**config.mk**
```make
export PLATFORM = asap7
export DESIGN_NAME = vga_capture
export DESIGN_NICKNAME = d
export VERILOG_FILES = /design/src/rtl/vga_capture.sv
export SDC_FILE = /design/constraint.sdc
export NUM_CORES = 1
export LEC_CHECK = 0
export BUFFER_PORTS_ARGS = -buffer_cell BUFx4_ASAP7_75t_R
export CAP_MARGIN = 30
export CORE_UTILIZATION = 58
export CORNER = BC
export CTS_CLUSTER_DIAMETER = 8
export DETAILED_ROUTE_END_ITERATION = 8
export HOLD_SLACK_MARGIN = 2.0
export PLACE_DENSITY = 0.81
export SETUP_SLACK_MARGIN = 10.0
export SLEW_MARGIN = 15
export SYNTH_ARGS = -nofsm -noshare
export SYNTH_HDL_FRONTEND = slang
export SYNTH_SLANG_ARGS = --single-unit
```
**constraint.sdc**
```tcl
# times in ps, capacitances in fF
create_clock -name clk -period 590 [get_ports clk]
set_input_delay 118 -clock clk [delete_from_list [all_inputs] [get_ports clk]]
set_output_delay 118 -clock clk [all_outputs]
set_load 5 [all_outputs]
```
**src/rtl/vga_capture.sv**
```systemverilog
// VGA receive side: samples sync/rgb on the pixel strobe, recovers line/frame
// counters, verifies timing and emits captured active pixels once locked.
module vga_capture #(
  parameter int unsigned H_TOTAL  = 800,
  parameter int unsigned V_TOTAL  = 525,
  parameter int unsigned H_ACTIVE = 640,
  parameter int unsigned V_ACTIVE = 480,
  parameter int unsigned H_START  = 145,
  parameter int unsigned V_START  = 34
) (
  input  logic        clk,
  input  logic        reset,
  input  logic        p_tick,
  input  logic        hsync,
  input  logic        vsync,
  input  logic [11:0] rgb,
  output logic        px_valid,
  output logic [9:0]  px_x,
  output logic [9:0]  px_y,
  output logic [11:0] px_rgb,
  output logic        frame_start,
  output logic        locked,
  output logic        timing_err
);

  localparam int unsigned CW = 10;
  localparam logic [CW-1:0] CNT_MAX = '1;
  localparam logic [CW-1:0] H_LAST  = CW'(H_TOTAL - 1);
  localparam logic [CW-1:0] V_LAST  = CW'(V_TOTAL - 1);
  localparam logic [CW-1:0] H_FIRST = CW'(H_START);
  localparam logic [CW-1:0] H_END   = CW'(H_START + H_ACTIVE - 1);
  localparam logic [CW-1:0] V_FIRST = CW'(V_START);
  localparam logic [CW-1:0] V_END   = CW'(V_START + V_ACTIVE - 1);

  typedef enum logic [1:0] {
    S_SEARCH  = 2'd0,
    S_MEASURE = 2'd1,
    S_LOCKED  = 2'd2
  } state_t;

  state_t          r_state;
  state_t          w_state_next;
  logic            r_hs;
  logic            r_vs;
  logic [11:0]     r_rgb;
  logic [CW-1:0]   r_hcnt;
  logic [CW-1:0]   r_vcnt;
  logic            r_vs_seen;

  logic            w_hs_fall;
  logic            w_vs_fall;
  logic            w_vzero;
  logic            w_line_err;
  logic            w_frame_err;
  logic            w_err;
  logic            w_h_act;
  logic            w_v_act;
  logic            w_capture;
  logic [CW-1:0]   w_x;
  logic [CW-1:0]   w_y;

  // Edge detection compares the stored sample with the one being taken now.
  assign w_hs_fall   = p_tick & r_hs & ~hsync;
  assign w_vs_fall   = p_tick & r_vs & ~vsync;
  // A vsync fall coincident with the hsync fall still zeroes the line count.
  assign w_vzero     = w_hs_fall & (r_vs_seen | w_vs_fall);
  assign w_line_err  = w_hs_fall & (r_state != S_SEARCH) & (r_hcnt != H_LAST);
  assign w_frame_err = w_vzero & (r_state != S_SEARCH) & (r_vcnt != V_LAST);
  assign w_err       = w_line_err | w_frame_err;

  assign w_h_act   = (r_hcnt >= H_FIRST) && (r_hcnt <= H_END);
  assign w_v_act   = (r_vcnt >= V_FIRST) && (r_vcnt <= V_END);
  assign w_capture = p_tick & (r_state == S_LOCKED) & ~w_err & w_h_act & w_v_act;
  assign w_x       = r_hcnt - H_FIRST;
  assign w_y       = r_vcnt - V_FIRST;

  // Lock state register.
  always_ff @(posedge clk or negedge reset) begin
    if (!reset) r_state <= S_SEARCH;
    else        r_state <= w_state_next;
  end

  // Lock next-state: two clean frame boundaries to lock, any failed check drops out.
  always_comb begin
    w_state_next = r_state;
    case (r_state)
      S_SEARCH:  if (w_vzero) w_state_next = S_MEASURE;
      S_MEASURE: begin
        if (w_err)        w_state_next = S_SEARCH;
        else if (w_vzero) w_state_next = S_LOCKED;
      end
      S_LOCKED:  if (w_err) w_state_next = S_SEARCH;
      default:   w_state_next = S_SEARCH;
    endcase
  end

  // Stage 1: sample sync and colour on the pixel strobe.
  always_ff @(posedge clk or negedge reset) begin
    if (!reset) begin
      r_hs  <= 1'b1;
      r_vs  <= 1'b1;
      r_rgb <= '0;
    end else if (p_tick) begin
      r_hs  <= hsync;
      r_vs  <= vsync;
      r_rgb <= rgb;
    end
  end

  // Saturating position counters and the vsync-seen flag.
  always_ff @(posedge clk or negedge reset) begin
    if (!reset) begin
      r_hcnt    <= '0;
      r_vcnt    <= '0;
      r_vs_seen <= 1'b0;
    end else if (p_tick) begin
      if (w_hs_fall) begin
        r_hcnt    <= '0;
        r_vs_seen <= 1'b0;
        if (r_vs_seen | w_vs_fall) r_vcnt <= '0;
        else if (r_vcnt != CNT_MAX) r_vcnt <= r_vcnt + CW'(1);
      end else begin
        if (r_hcnt != CNT_MAX) r_hcnt <= r_hcnt + CW'(1);
        if (w_vs_fall) r_vs_seen <= 1'b1;
      end
    end
  end

  // Stage 2: registered pixel, status and error outputs.
  always_ff @(posedge clk or negedge reset) begin
    if (!reset) begin
      px_valid    <= 1'b0;
      px_x        <= '0;
      px_y        <= '0;
      px_rgb      <= '0;
      frame_start <= 1'b0;
      locked      <= 1'b0;
      timing_err  <= 1'b0;
    end else begin
      px_valid    <= 1'b0;
      frame_start <= 1'b0;
      timing_err  <= w_err;
      locked      <= (w_state_next == S_LOCKED);
      if (w_capture) begin
        px_valid    <= 1'b1;
        px_x        <= w_x;
        px_y        <= w_y;
        px_rgb      <= r_rgb;
        frame_start <= (w_x == '0) && (w_y == '0);
      end
    end
  end

endmodule

```
## Yosys cells after proc, flatten, opt, wreduce, memory -nomap -nowiden

Index checks and enable logic that the tools add are counted.

- Register bits: 73
- Bits of input ports: 17
- Logic and storage cells: 73

- Add/sub/neg operators: 4
- Order comparisons: 4
- Equality and inequality tests: 7
- Muxes and demuxes: 13
- Bitwise operators: 18
- Reduce and logical (&&, ||, !) cells: 13

Operator list:

| operator | count |
|---|---|
| 10-bit 2-to-1 mux | 4 |
| 10-bit != test (second input constant) | 4 |
| 10-bit by 1-bit adder with 10-bit output (second input constant) | 2 |
| 10-bit <= comparator (second input constant) | 2 |
| 10-bit zero test | 2 |
| 1-bit AND | 13 |
| 10-bit by 6-bit greater-or-equal comparator with 1-bit output (second input constant) | 1 |
| 10-bit by 8-bit greater-or-equal comparator with 1-bit output (second input constant) | 1 |
| 10-bit by 6-bit subtractor with 10-bit output (second input constant) | 1 |
| 10-bit by 8-bit subtractor with 10-bit output (second input constant) | 1 |
| 2-bit 2-to-1 mux | 4 |
| 2-bit nonzero test | 4 |
| 2-bit case mux with 3 select lines | 1 |
| 2-bit == test (second input constant) | 2 |
| 1-bit 2-to-1 mux | 4 |
| 2-bit AND reduction | 2 |
| 1-bit logical AND | 3 |
| 1-bit inverter | 3 |
| 3-bit AND reduction | 1 |
| 2-bit by 1-bit == test with 1-bit output (second input constant) | 1 |
| 2-bit zero test | 1 |
| 1-bit bitwise OR | 2 |

## Depth between registers and ports, before layout

Gate-level depths: netlist of run 1.

- Depth after elaboration: 12
- Gate-level depth with buffers: 9
- Depth with buffers taken out: 7

## Worst setup path before layout of run 1

No wires, ideal clock.

- Path type: in2reg
- Start: input port p_tick
- End: register px_x[0]
- Arrival time: 276.5 ps
- Path slack: 298.8 ps
- Stages on the path: 7
- Path through: INVx1 OR3x1 OR4x1 AND4x2 NAND2x2 BUFx6f OA21x2

- Word-level cells in the longest chain between the ends: 11

Ends and longest elaborated chain:

| element | RTL line | source |
|---|---|---|
| from (decl) | 13 | `input logic p_tick,` |
| 1-bit AND (2 in series) | 64 | `assign w_vs_fall = p_tick & r_vs & ~vsync;` |
| 1-bit bitwise OR | 66 | `assign w_vzero = w_hs_fall & (r_vs_seen \| w_vs_fall);` |
| 1-bit AND | 66 |  |
| 1-bit AND (2 in series) | 68 | `assign w_frame_err = w_vzero & (r_state != S_SEARCH) & (r_vcnt != V_LAST);` |
| 1-bit bitwise OR | 69 | `assign w_err = w_line_err \| w_frame_err;` |
| 1-bit inverter | 73 | `assign w_capture = p_tick & (r_state == S_LOCKED) & ~w_err & w_h_act & w_v_act;` |
| 1-bit AND * (3 in series) | 73 |  |
| to (signal assigned) | 146 | `px_x <= w_x;` |
| to (decl) | 18 | `output logic [9:0] px_x,` |

Every way passes the cells marked *; elsewhere a longest branch is shown, timed or not.
A chain may end at the register's enable or synchronous reset.

## Final worst setup path of run 1

- Start: input port p_tick
- End: register frame_start

- Word-level cells in the longest chain between the ends: 12

Ends and longest elaborated chain:

| element | RTL line | source |
|---|---|---|
| 1-bit AND (2 in series) | 64 |  |
| 1-bit bitwise OR | 66 |  |
| 1-bit AND | 66 |  |
| 1-bit AND (2 in series) | 68 |  |
| 1-bit bitwise OR | 69 |  |
| 1-bit inverter | 73 |  |
| 1-bit AND * (3 in series) | 73 |  |
| net w_capture | 58 | `logic w_capture;` |
| 1-bit 2-to-1 mux * | 144 | `if (w_capture) begin` |
| to (signal assigned) | 149 | `frame_start <= (w_x == '0) && (w_y == '0);` |
| to (decl) | 21 | `output logic frame_start,` |

Mark *: on every way through the listed nets, which the timed path passes. The rest lies on a longest branch.

==> flow_metrics.py, run 1 <==
metrics = {
    "hold_path": {
        "hold_path.class": "flip-flop to flip-flop",
        "min_path_cells": 1,
        "min_from": "px_rgb[2]",
        "min_to": "px_rgb[2]",
    },
    "route": {
        "via_per_inst": 6.57,
        "ant_nets": 0,
        "num_vias": 3738,
        "drt_iter0_markers": 144,
        "drc": 0,
        "routed-wl-m3_um": 479,
        "routed_wirelength_um": 949,
        "wl_m2_um": 334,
        "dr.pass1.iters": 4,
        "wl_m4_um": 96,
        "avgRoutedWirePerCell_um": 1.67,
    },
    "placement": {
        "dp_cells": 554,
        "place.detailed.hpwl_um": 694,
        "place_area_um2": 64.7,
        "place_congestion": 0.593,
        "portBuffers": 52,
        "post-place-ws_ps": 130,
    },
    "power": {
        "power_density_mw_per_mm2": 7480,
        "p_leak_nw": 36.3,
        "irDropWorstVdd_mv": 2.42,
    },
    "timing": {
        "fin_crit_sh_pct": 70.7,
        "max_freq_mhz": 2400,
        "finalWorstSetupSlack_ps": 173,
        "slew_violations": 0,
        "max-slew-margin-rel_pct": 46.5,
        "worst_pin_slew_ps": 171,
        "rsz0062_at_grt": "false",
        "setup_viol": 0,
        "fin_skew_ps": 4.53,
        "finalSetupTns_ps": 0,
        "fin_crit_ps": 417,
        "hold_viol": 0,
    },
    "worst_setup_path": {
        "slowest_delay_ps": 62,
        "required_ps": 623,
        "cp_slowest_cell": "AND4x2",
        "critPathKind": "input port to flip-flop",
        "endpoint_kind": "flip-flop",
        "reg2reg_depth": 6,
        "worstReg2RegStart": "r_hcnt[0]",
        "rrSetupSlack_ps": 226,
        "r2r_end": "px_x[0]",
        "critPathLaunchType": "input port",
        "critPathArrivalTime_ps": 450,
        "worstPathMaxFanout": 33,
        "path_cells": "BUFx4, INVx1, OR3x1, AO221x1, AND4x2, NAND2x2, INVx3, AND5x2",
    },
    "grt": {
        "grt_usage_pct": 8.68,
        "grt_pass1_wl_um": 1570,
        "grt_pass1_vias": 3542,
        "grt_max_degree": 73,
        "grt_overflow": 0,
    },
    "run": {
        "drv_cap": 0,
    },
    "clocking": {
        "cts.sinks": 72,
        "cts_resized": 0,
        "clkLatencyLatePin_ps": 47,
        "clk_path_buf_depth": 2,
        "cts_max_level": 3,
        "path_clk_slew_ps": 27,
        "post-cts-setup-buffer-count": 0,
        "cts_made_buffers": 9,
        "clockRootBuffer": "BUFx2",
        "hold_buffers": 0,
        "cts_tree": "done",
    },
    "synthesis": {
        "syn_area_per_cell_um2": 0.146,
        "synth_flop_cell": "DFFASRHQNx1",
        "synth_cell_types": 35,
        "yosysMostFrequentCell": "DFFASRHQNx1",
        "syn_area_um2": 56.8,
        "synth-async-reset-ratio_pct": 100,
        "yosys.area.top_type_share_pct": 48.0,
        "synth_common_cells": "DFFASRHQNx1, INVx1, AND3x1",
        "synth_area_leaders": "DFFASRHQNx1, AND3x1, AOI21x1",
        "ys_ff_latch": 72,
        "ys_seq_area_share_pct": 48.0,
        "synth_cells": 390,
        "synth_top_area_cell": "DFFASRHQNx1",
        "yosys_warnings": 1,
    },
    "cells_and_area": {
        "fin_area_um2": 66.0,
        "layout-drive-gt1-share_pct": 28.0,
        "n_antenna_cell": 0,
        "syn_to_final_growth_pct": 16.1,
        "fin_nets": 510,
        "instances_no_fill": 569,
        "n_fill_cell": 510,
    },
    "die": {
        "design.core.area_um2": 95.5,
        "rows": 36,
        "die_area_um2": 142,
        "die_h_um": 11.9,
        "pin_count": 53,
        "fp.dieW_um": 11.9,
        "start_util_pct": 59.5,
    },
    "outcome": {
        "status": "completed",
    },
}
through the flow:
stage	power, W	utilization, %	hold WS [ps]
global route	0.000509	69.1	40.9
floorplan	0.000369	-	38.1
detailed placement	0.000393	67.7	39.5
global placement	0.000390	67.7	39.4
CTS	0.000494	69.1	39.9
finish	0.000494	69.1	39.7
worst max-delay path by stage:
stage,depth (start not counted),start,endpoint,slack [ps]
3_3_place_gp,8,p_tick,frame_start,134
6_report,8,p_tick,frame_start,173
2_1_floorplan,7,p_tick,px_x[0],299
4_1_cts,8,p_tick,frame_start,179
3_5_place_dp,8,p_tick,frame_start,130
5_1_grt,7,p_tick,px_x[2],164
where the power goes:
part | internal [W] | total (W) | switching (W)
Combinational | 0.0000952 | 0.000174 | 0.0000784
Clock | 0.0000382 | 0.000104 | 0.0000657
Sequential | 0.000175 | 0.000216 | 0.0000415
Total | 0.000308 | 0.000494 | 0.000186
layout by cell type (no fill, tap or decap), types with 4 or more instances in the layout:
cell and count:
DFFASRHQNx1 72, TIEHIx1 72, INVx1 56, BUFx4 52, AND3x1 44, AO21x1 23, AOI21x1 21, AND2x2 19
NOR2x1 18, XNOR2x2 14, OR3x1 10, OAI21x1 10, BUFx2 10, OA21x2 9, AND4x1 9, AO21x2 8
OR2x2 7, NAND2x1 6, XOR2x2 6, OR4x1 4
cell type report:
type	count	area [um2]	share of cell area, %
sequential	72	27.3	41.4
multi-input combinational	229	24.3	36.8
timing repair buffer	52	5.31	8.04
tie	72	3.15	4.77
inverter	57	2.52	3.82
tap	72	2.10	3.18
clock buffer	11	0.962	1.46
clock inverter	4	0.335	0.508
cells by family after synthesis:
| group | synth area share (%) |
|---|---|
| other cells | 0.0769 |
| xor+xnor | 5.64 |
| compound gates | 15.6 |
| flops | 48.0 |
| buf+inv | 9.16 |
| simple gates | 21.5 |
per-layer routing:
metal | GRT usage, % | vias to the layer above | part of all wire, %
M7 | 0 | - | 0
M4 | 2.49 | 52 | 10
M5 | 3.14 | 0 | 4.0
M2 | 19.7 | 2018 | 35
M6 | 0 | 0 | 0
M1 | - | 1413 | -
M3 | 17.5 | 255 | 50
critical path: cells and delay by family:
kind | cells | cell delay (ps)
and+or+nand+nor | 4 | 194
buffers and inverters | 3 | 82
AOI/OAI and AO/OA | 1 | 30
state kept, by name, summed over array words and instances, names as in the netlist:
name	flops
r_vs	1
r_hcnt	10
px_valid	1
frame_start	1
r_vcnt	10
px_x	10
r_rgb	12
r_hs	1
locked	1
r_vs_seen	1
px_rgb	12
timing_err	1
r_state	1
px_y	10
Power figures use the tool's default switching activity.
==> inputs of run 2 (changes only) <==
Settings changed: ABC_AREA set to 1, CORE_UTILIZATION 58 to 54, PLACE_DENSITY 0.81 to 0.79.
Clock period 590 ps to 340 ps, I/O delays scaled along.
==> run 2 against run 1 <==
Net effect: wire length up 15%; worst hold slack worse by 5.7 ps; via count up 14%; flip-flop and latch count unchanged; sequential share of layout area down 6.0 points; synthesized area up 16%; setup slack worse by 120 ps; register-to-register slack worse by 170 ps; critical path type is now flip-flop to flip-flop; cell count up 20%; count of clock-buffer cells in the layout up 2.
==> flow_metrics.py, run 2 <==
metrics = {
    "route": {
        "via_per_inst": 6.22,
        "routed_wirelength_um": 1090,
        "dr.pass1.iters": 2,
        "num_vias": 4261,
        "ant_nets": 0,
        "drc": 0,
        "drt_iter0_markers": 77,
        "avgRoutedWirePerCell_um": 1.59,
    },
    "die": {
        "design.core.area_um2": 119,
        "die_area_um2": 170,
        "fp.dieW_um": 13.1,
        "start_util_pct": 55.5,
        "die_h_um": 13.1,
        "rows": 40,
        "pin_count": 53,
    },
    "worst_setup_path": {
        "cp_slowest_cell": "DFFASRHQNx1",
        "worstReg2RegStart": "r_hcnt[0]",
        "r2r_end": "px_rgb[9]",
        "crit_path_end": "px_rgb[9]",
        "required_ps": 373,
        "critPathKind": "flip-flop to flip-flop",
        "rrSetupSlack_ps": 55,
        "path_cells": "NAND2x1, OAI21x1, NAND2x1, OAI21x1, OAI21x1, INVx1, NAND2x1, BUFx3, OAI21x1, NAND2x1",
        "critPathArrivalTime_ps": 318,
        "reg2reg_depth": 10,
        "crit_start": "r_hcnt[0]",
        "endpoint_kind": "flip-flop",
        "slowest_delay_ps": 63,
        "worstPathMaxFanout": 16,
        "critPathLaunchType": "flip-flop",
    },
    "timing": {
        "setup_viol": 0,
        "worst_pin_slew_ps": 165,
        "max_freq_mhz": 3510,
        "fin_crit_sh_pct": 83.8,
        "hold_viol": 0,
        "max-slew-margin-rel_pct": 48.6,
        "slew_violations": 0,
        "rsz0062_at_grt": "false",
        "finalWorstSetupSlack_ps": 55.2,
        "fin_crit_ps": 285,
        "fin_skew_ps": 3.29,
        "finalSetupTns_ps": 0,
    },
    "cells_and_area": {
        "most-common-layout-cells": "INVx1, DFFASRHQNx1, TIEHIx1",
        "largest_registers": "px_rgb x12, r_rgb x12",
        "instances_no_fill": 685,
        "n_antenna_cell": 0,
        "fin_nets": 617,
        "layout-drive-gt1-share_pct": 19.8,
        "syn_to_final_growth_pct": 16.9,
        "layout_commonest_cell": "INVx1",
    },
    "synthesis": {
        "synth_common_cells": "INVx1, DFFASRHQNx1, NAND2x1",
        "syn_area_um2": 66.0,
        "synth_flop_cell": "DFFASRHQNx1",
        "syn_area_per_cell_um2": 0.136,
        "yosys.area.top_type_share_pct": 41.4,
        "ys_seq_area_share_pct": 41.4,
        "synth-async-reset-ratio_pct": 100,
        "synth_cell_types": 27,
        "yosys_warnings": 1,
        "synth_cells": 484,
        "ys_ff_latch": 72,
        "synth_top_area_cell": "DFFASRHQNx1",
        "yosysMostFrequentCell": "INVx1",
        "synth_area_leaders": "DFFASRHQNx1, NAND3x1, NAND2x1",
    },
    "clocking": {
        "clkLatencyLatePin_ps": 47,
        "hold_buffers": 0,
        "cts_made_buffers": 9,
        "clk_path_buf_depth": 2,
        "cts.sinks": 72,
        "cts_resized": 0,
        "post-cts-setup-buffer-count": 0,
        "cts_tree": "done",
        "path_clk_slew_ps": 17,
        "clockRootBuffer": "BUFx4",
        "cts_max_level": 3,
    },
    "power": {
        "irDropWorstVdd_mv": 4.47,
        "p_leak_nw": 40.0,
        "power_density_mw_per_mm2": 10400,
        "power_w": 0.000805,
    },
    "placement": {
        "portBuffers": 52,
        "dp_cells": 669,
        "place.detailed.hpwl_um": 834,
        "post-place-ws_ps": 60.3,
        "place_congestion": 0.546,
    },
    "outcome": {
        "status": "completed",
    },
    "grt": {
        "grt_max_degree": 73,
        "grt_pass1_vias": 3765,
        "grt_usage_pct": 8.24,
        "grt_overflow": 0,
        "grt_pass1_wl_um": 1790,
    },
    "hold_path": {
        "hold_path.class": "input port to asynchronous set/reset pin",
    },
    "run": {
        "drv_cap": 0,
    },
}
## run 2: cell count changes in the layout (fill, tap and decap cells not counted), sizes merged, moves of 24 or more
cell,previous run,this run
NAND3,1,38
OAI21,10,49
AND3,44,8
NAND2,7,67
INV,61,93
NOR2,18,42
## run 2: power breakdown
| part | internal [W] | switching, W | total [W] |
|---|---|---|---|
| logic | 0.000107 | 0.000166 | 0.000274 |
| clock network | 0.000125 | 0.000117 | 0.000242 |
| registers | 0.000250 | 0.0000393 | 0.000289 |
## run 2: cell type report
type,instances,area (um2)
Multi-Input combinational cell,294,32.4
Clock inverter,3,0.262
Tie cell,72,3.15
Fill cell,603,41.8
Tap cell,80,2.33
Inverter,90,4.01
Timing Repair Buffer,61,6.09
Sequential cell,72,27.3
Clock buffer,13,1.63
## run 2: critical path: cells and delay by family, from the launching register on
kind | cells | cell delay [ps]
AO/OA/AOI/OAI | 4 | 50
buffers and inverters | 2 | 51
flip-flops | 1 | 63
AND/OR/NAND/NOR | 4 | 100
## run 2: cell families (layout without fill, tap and decap cells)
kind of cell | count (synthesis) | count (layout) | share of synthesized area, %
AOI/OAI and AO/OA | 98 | 98 | 16.4
xor gates and xnor gates | 16 | 16 | 3.89
buffers and inverters | 117 | 167 | 9.52
DFF | 72 | 72 | 41.4
other | 1 | 72 | 0.0663
and+or+nand+nor | 180 | 180 | 28.8
## run 2: metal layers
layer  track usage [%]  part of all wire (%)  routed length, um  vias up
M1                   -                     -                  -     1653
M2                19.2                    37                407     2360
M3                16.5                    51                552      209
M4                1.95                   8.9                 97       39
M5                2.78                   3.0                 33        0
M6                   0                     0                  0        0
M7                   0                     0                  0        -
## run 2: through the flow
| step | instance area (um2) | hold WS (ps) | utilization, % |
|---|---|---|---|
| CTS | 77.2 | 35.6 | 64.9 |
| finish | 77.2 | 34.0 | 64.9 |
| global placement | 75.3 | 39.5 | 63.3 |
| floorplan | 69.1 | 38.2 | - |
| global route | 77.2 | 33.6 | 64.9 |
| detailed placement | 75.3 | 39.9 | 63.3 |
## run 2: how the worst min path moves through the flow
stage | end | startpoint
detailed placement | r_hs | r_hs
global placement | r_hs | r_hs
floorplan | r_hs | r_hs
finish | px_x[5] | reset
CTS | r_rgb[6] | rgb[6]
global route | r_rgb[6] | rgb[6]
==> inputs of run 3 (changes only) <==
Settings changed: CORE_UTILIZATION 54 to 58, PLACE_DENSITY 0.79 to 0.8.
Clock period 340 ps to 300 ps, I/O delays scaled along.
==> run 3 against run 2 <==
Net effect: flip-flop and latch count stayed put; wire length is 3.5% lower; cell area is 0.11% lower; global-route usage is 0.24 points higher; cell count is 0.29% lower; maximum frequency is 4.2% higher; setup slack worse by 28 ps; combinational power is 12% higher; worst hold slack worse by 17 ps; clock skew hardly changed.
==> flow_metrics.py, run 3 (synthesis gave the netlist of run 2 again) <==
metrics = {
    "grt": {
        "grt_pass1_vias": 3994,
        "grt_overflow": 0,
        "grt_max_degree": 49,
        "grt_usage_pct": 8.48,
        "grt_pass1_wl_um": 1810,
    },
    "timing": {
        "worst_pin_slew_ps": 121,
        "max-slew-margin-rel_pct": 62.3,
        "hold_viol": 0,
        "fin_crit_sh_pct": 91.1,
        "rsz0062_at_grt": "false",
        "fin_skew_ps": 3.27,
        "setup_viol": 0,
        "finalWorstSetupSlack_ps": 26.8,
        "max_freq_mhz": 3660,
        "slew_violations": 0,
        "finalSetupTns_ps": 0,
        "fin_crit_ps": 273,
    },
    "clocking": {
        "cts_made_buffers": 9,
        "clk_path_buf_depth": 2,
        "cts.sinks": 72,
        "post-cts-setup-buffer-count": 0,
        "cts_tree": "done",
        "cts_max_level": 3,
        "clkLatencyLatePin_ps": 47,
        "hold_buffers": 0,
        "path_clk_slew_ps": 18,
        "cts_resized": 0,
        "clockRootBuffer": "BUFx4",
    },
    "power": {
        "irDropWorstVdd_mv": 6.72,
        "power_density_mw_per_mm2": 11700,
        "p_leak_nw": 40.0,
    },
    "cells_and_area": {
        "fin_nets": 617,
        "layout.area.seq_um2": 27.3,
        "largest_registers": "px_rgb x12, r_rgb x12",
        "n_antenna_cell": 0,
        "n_fill_cell": 604,
        "layout_commonest_cell": "INVx1",
        "syn_to_final_growth_pct": 16.8,
        "layout-drive-gt1-share_pct": 19.8,
        "most-common-layout-cells": "INVx1, DFFASRHQNx1, TIEHIx1",
        "final_core_util_pct": 68.8,
        "multi_input_area_um2": 32.4,
    },
    "worst_setup_path": {
        "critPathLaunchType": "flip-flop",
        "critPathKind": "flip-flop to flip-flop",
        "required_ps": 341,
        "path_cells": "NOR2x2, NAND2x1, NOR2x1, AND2x2, AOI21x1, NOR2x2, BUFx3, NAND3x1, NOR2x1",
        "r2r_end": "frame_start",
        "critPathArrivalTime_ps": 315,
        "rrSetupSlack_ps": 27,
        "worstReg2RegStart": "r_hcnt[0]",
        "endpoint_kind": "flip-flop",
        "worstPathMaxFanout": 32,
        "cp_slowest_cell": "DFFASRHQNx1",
        "slowest_delay_ps": 62,
        "reg2reg_depth": 9,
    },
    "route": {
        "dr.pass1.iters": 3,
        "avgRoutedWirePerCell_um": 1.54,
        "routed_wirelength_um": 1050,
        "num_vias": 4186,
        "via_per_inst": 6.13,
        "drt_iter0_markers": 97,
        "drc": 0,
        "wl_m4_um": 84,
        "wl_m2_um": 389,
        "routed-wl-m3_um": 550,
        "ant_nets": 0,
    },
    "die": {
        "start_util_pct": 58.9,
        "design.core.area_um2": 112,
        "pin_count": 53,
        "die_area_um2": 160,
        "rows": 39,
        "fp.dieW_um": 12.7,
        "die_h_um": 12.7,
    },
    "outcome": {
        "status": "completed",
    },
    "hold_path": {
        "hold_path.class": "input port to asynchronous set/reset pin",
    },
    "run": {
        "drv_cap": 0,
    },
    "placement": {
        "place.detailed.hpwl_um": 818,
        "portBuffers": 52,
        "place_congestion": 0.512,
        "post-place-ws_ps": 25.2,
    },
}
## run 3: where the power goes
group	internal, W	switching [W]
registers	0.000283	0.0000449
clock network	0.000131	0.000131
logic	0.000121	0.000187
total	0.000535	0.000363
## run 3: how the worst max path moves through the flow
stage                     slack [ps]           to      start  cells after the start
after detailed placement          25  frame_start     p_tick                     11
after global routing              18  frame_start  r_hcnt[0]                      9
after floorplan                   55    r_vcnt[0]     p_tick                     11
after global placement            27  frame_start     p_tick                     11
after CTS                         29  frame_start  r_hcnt[0]                      9
final                             27  frame_start  r_hcnt[0]                      9
## run 3: layout make-up
| type | instances | area share [%] |
|---|---|---|
| multi-input cells | 294 | 42.0 |
| clock inverters | 4 | 0.397 |
| clock buffers | 12 | 1.95 |
| inverters | 90 | 5.20 |
| flip-flops and latches | 72 | 35.4 |
| well taps | 78 | 2.95 |
| repair buffers | 61 | 7.98 |
| tie cells | 72 | 4.09 |
## run 3: worst max-delay path: cells and delay by family (launching register included)
| family | cells | cell delay, ps |
|---|---|---|
| compound gates | 1 | 18 |
| flops | 1 | 62 |
| buf+inv | 1 | 45 |
| simple gates | 7 | 130 |
## run 3: metal layers
metal | global-route usage [%] | part of all wire (%)
M2 | 18.6 | 37
M3 | 18.1 | 52
M4 | 2.40 | 8.0
M5 | 2.31 | 2.7
M6 | 0 | 0
M7 | 0 | 0
## run 3: per-stage QoR
step	hold slack (ps)	instance area (um2)	instances	power (W)
floorplan	34.2	69.1	555	0.000603
detailed placement	39.6	75.3	667	0.000644
finish	17.4	77.1	683	0.000898
global route	26.1	77.1	683	0.000930
CTS	27.4	77.1	683	0.000903
global placement	39.2	75.3	667	0.000639
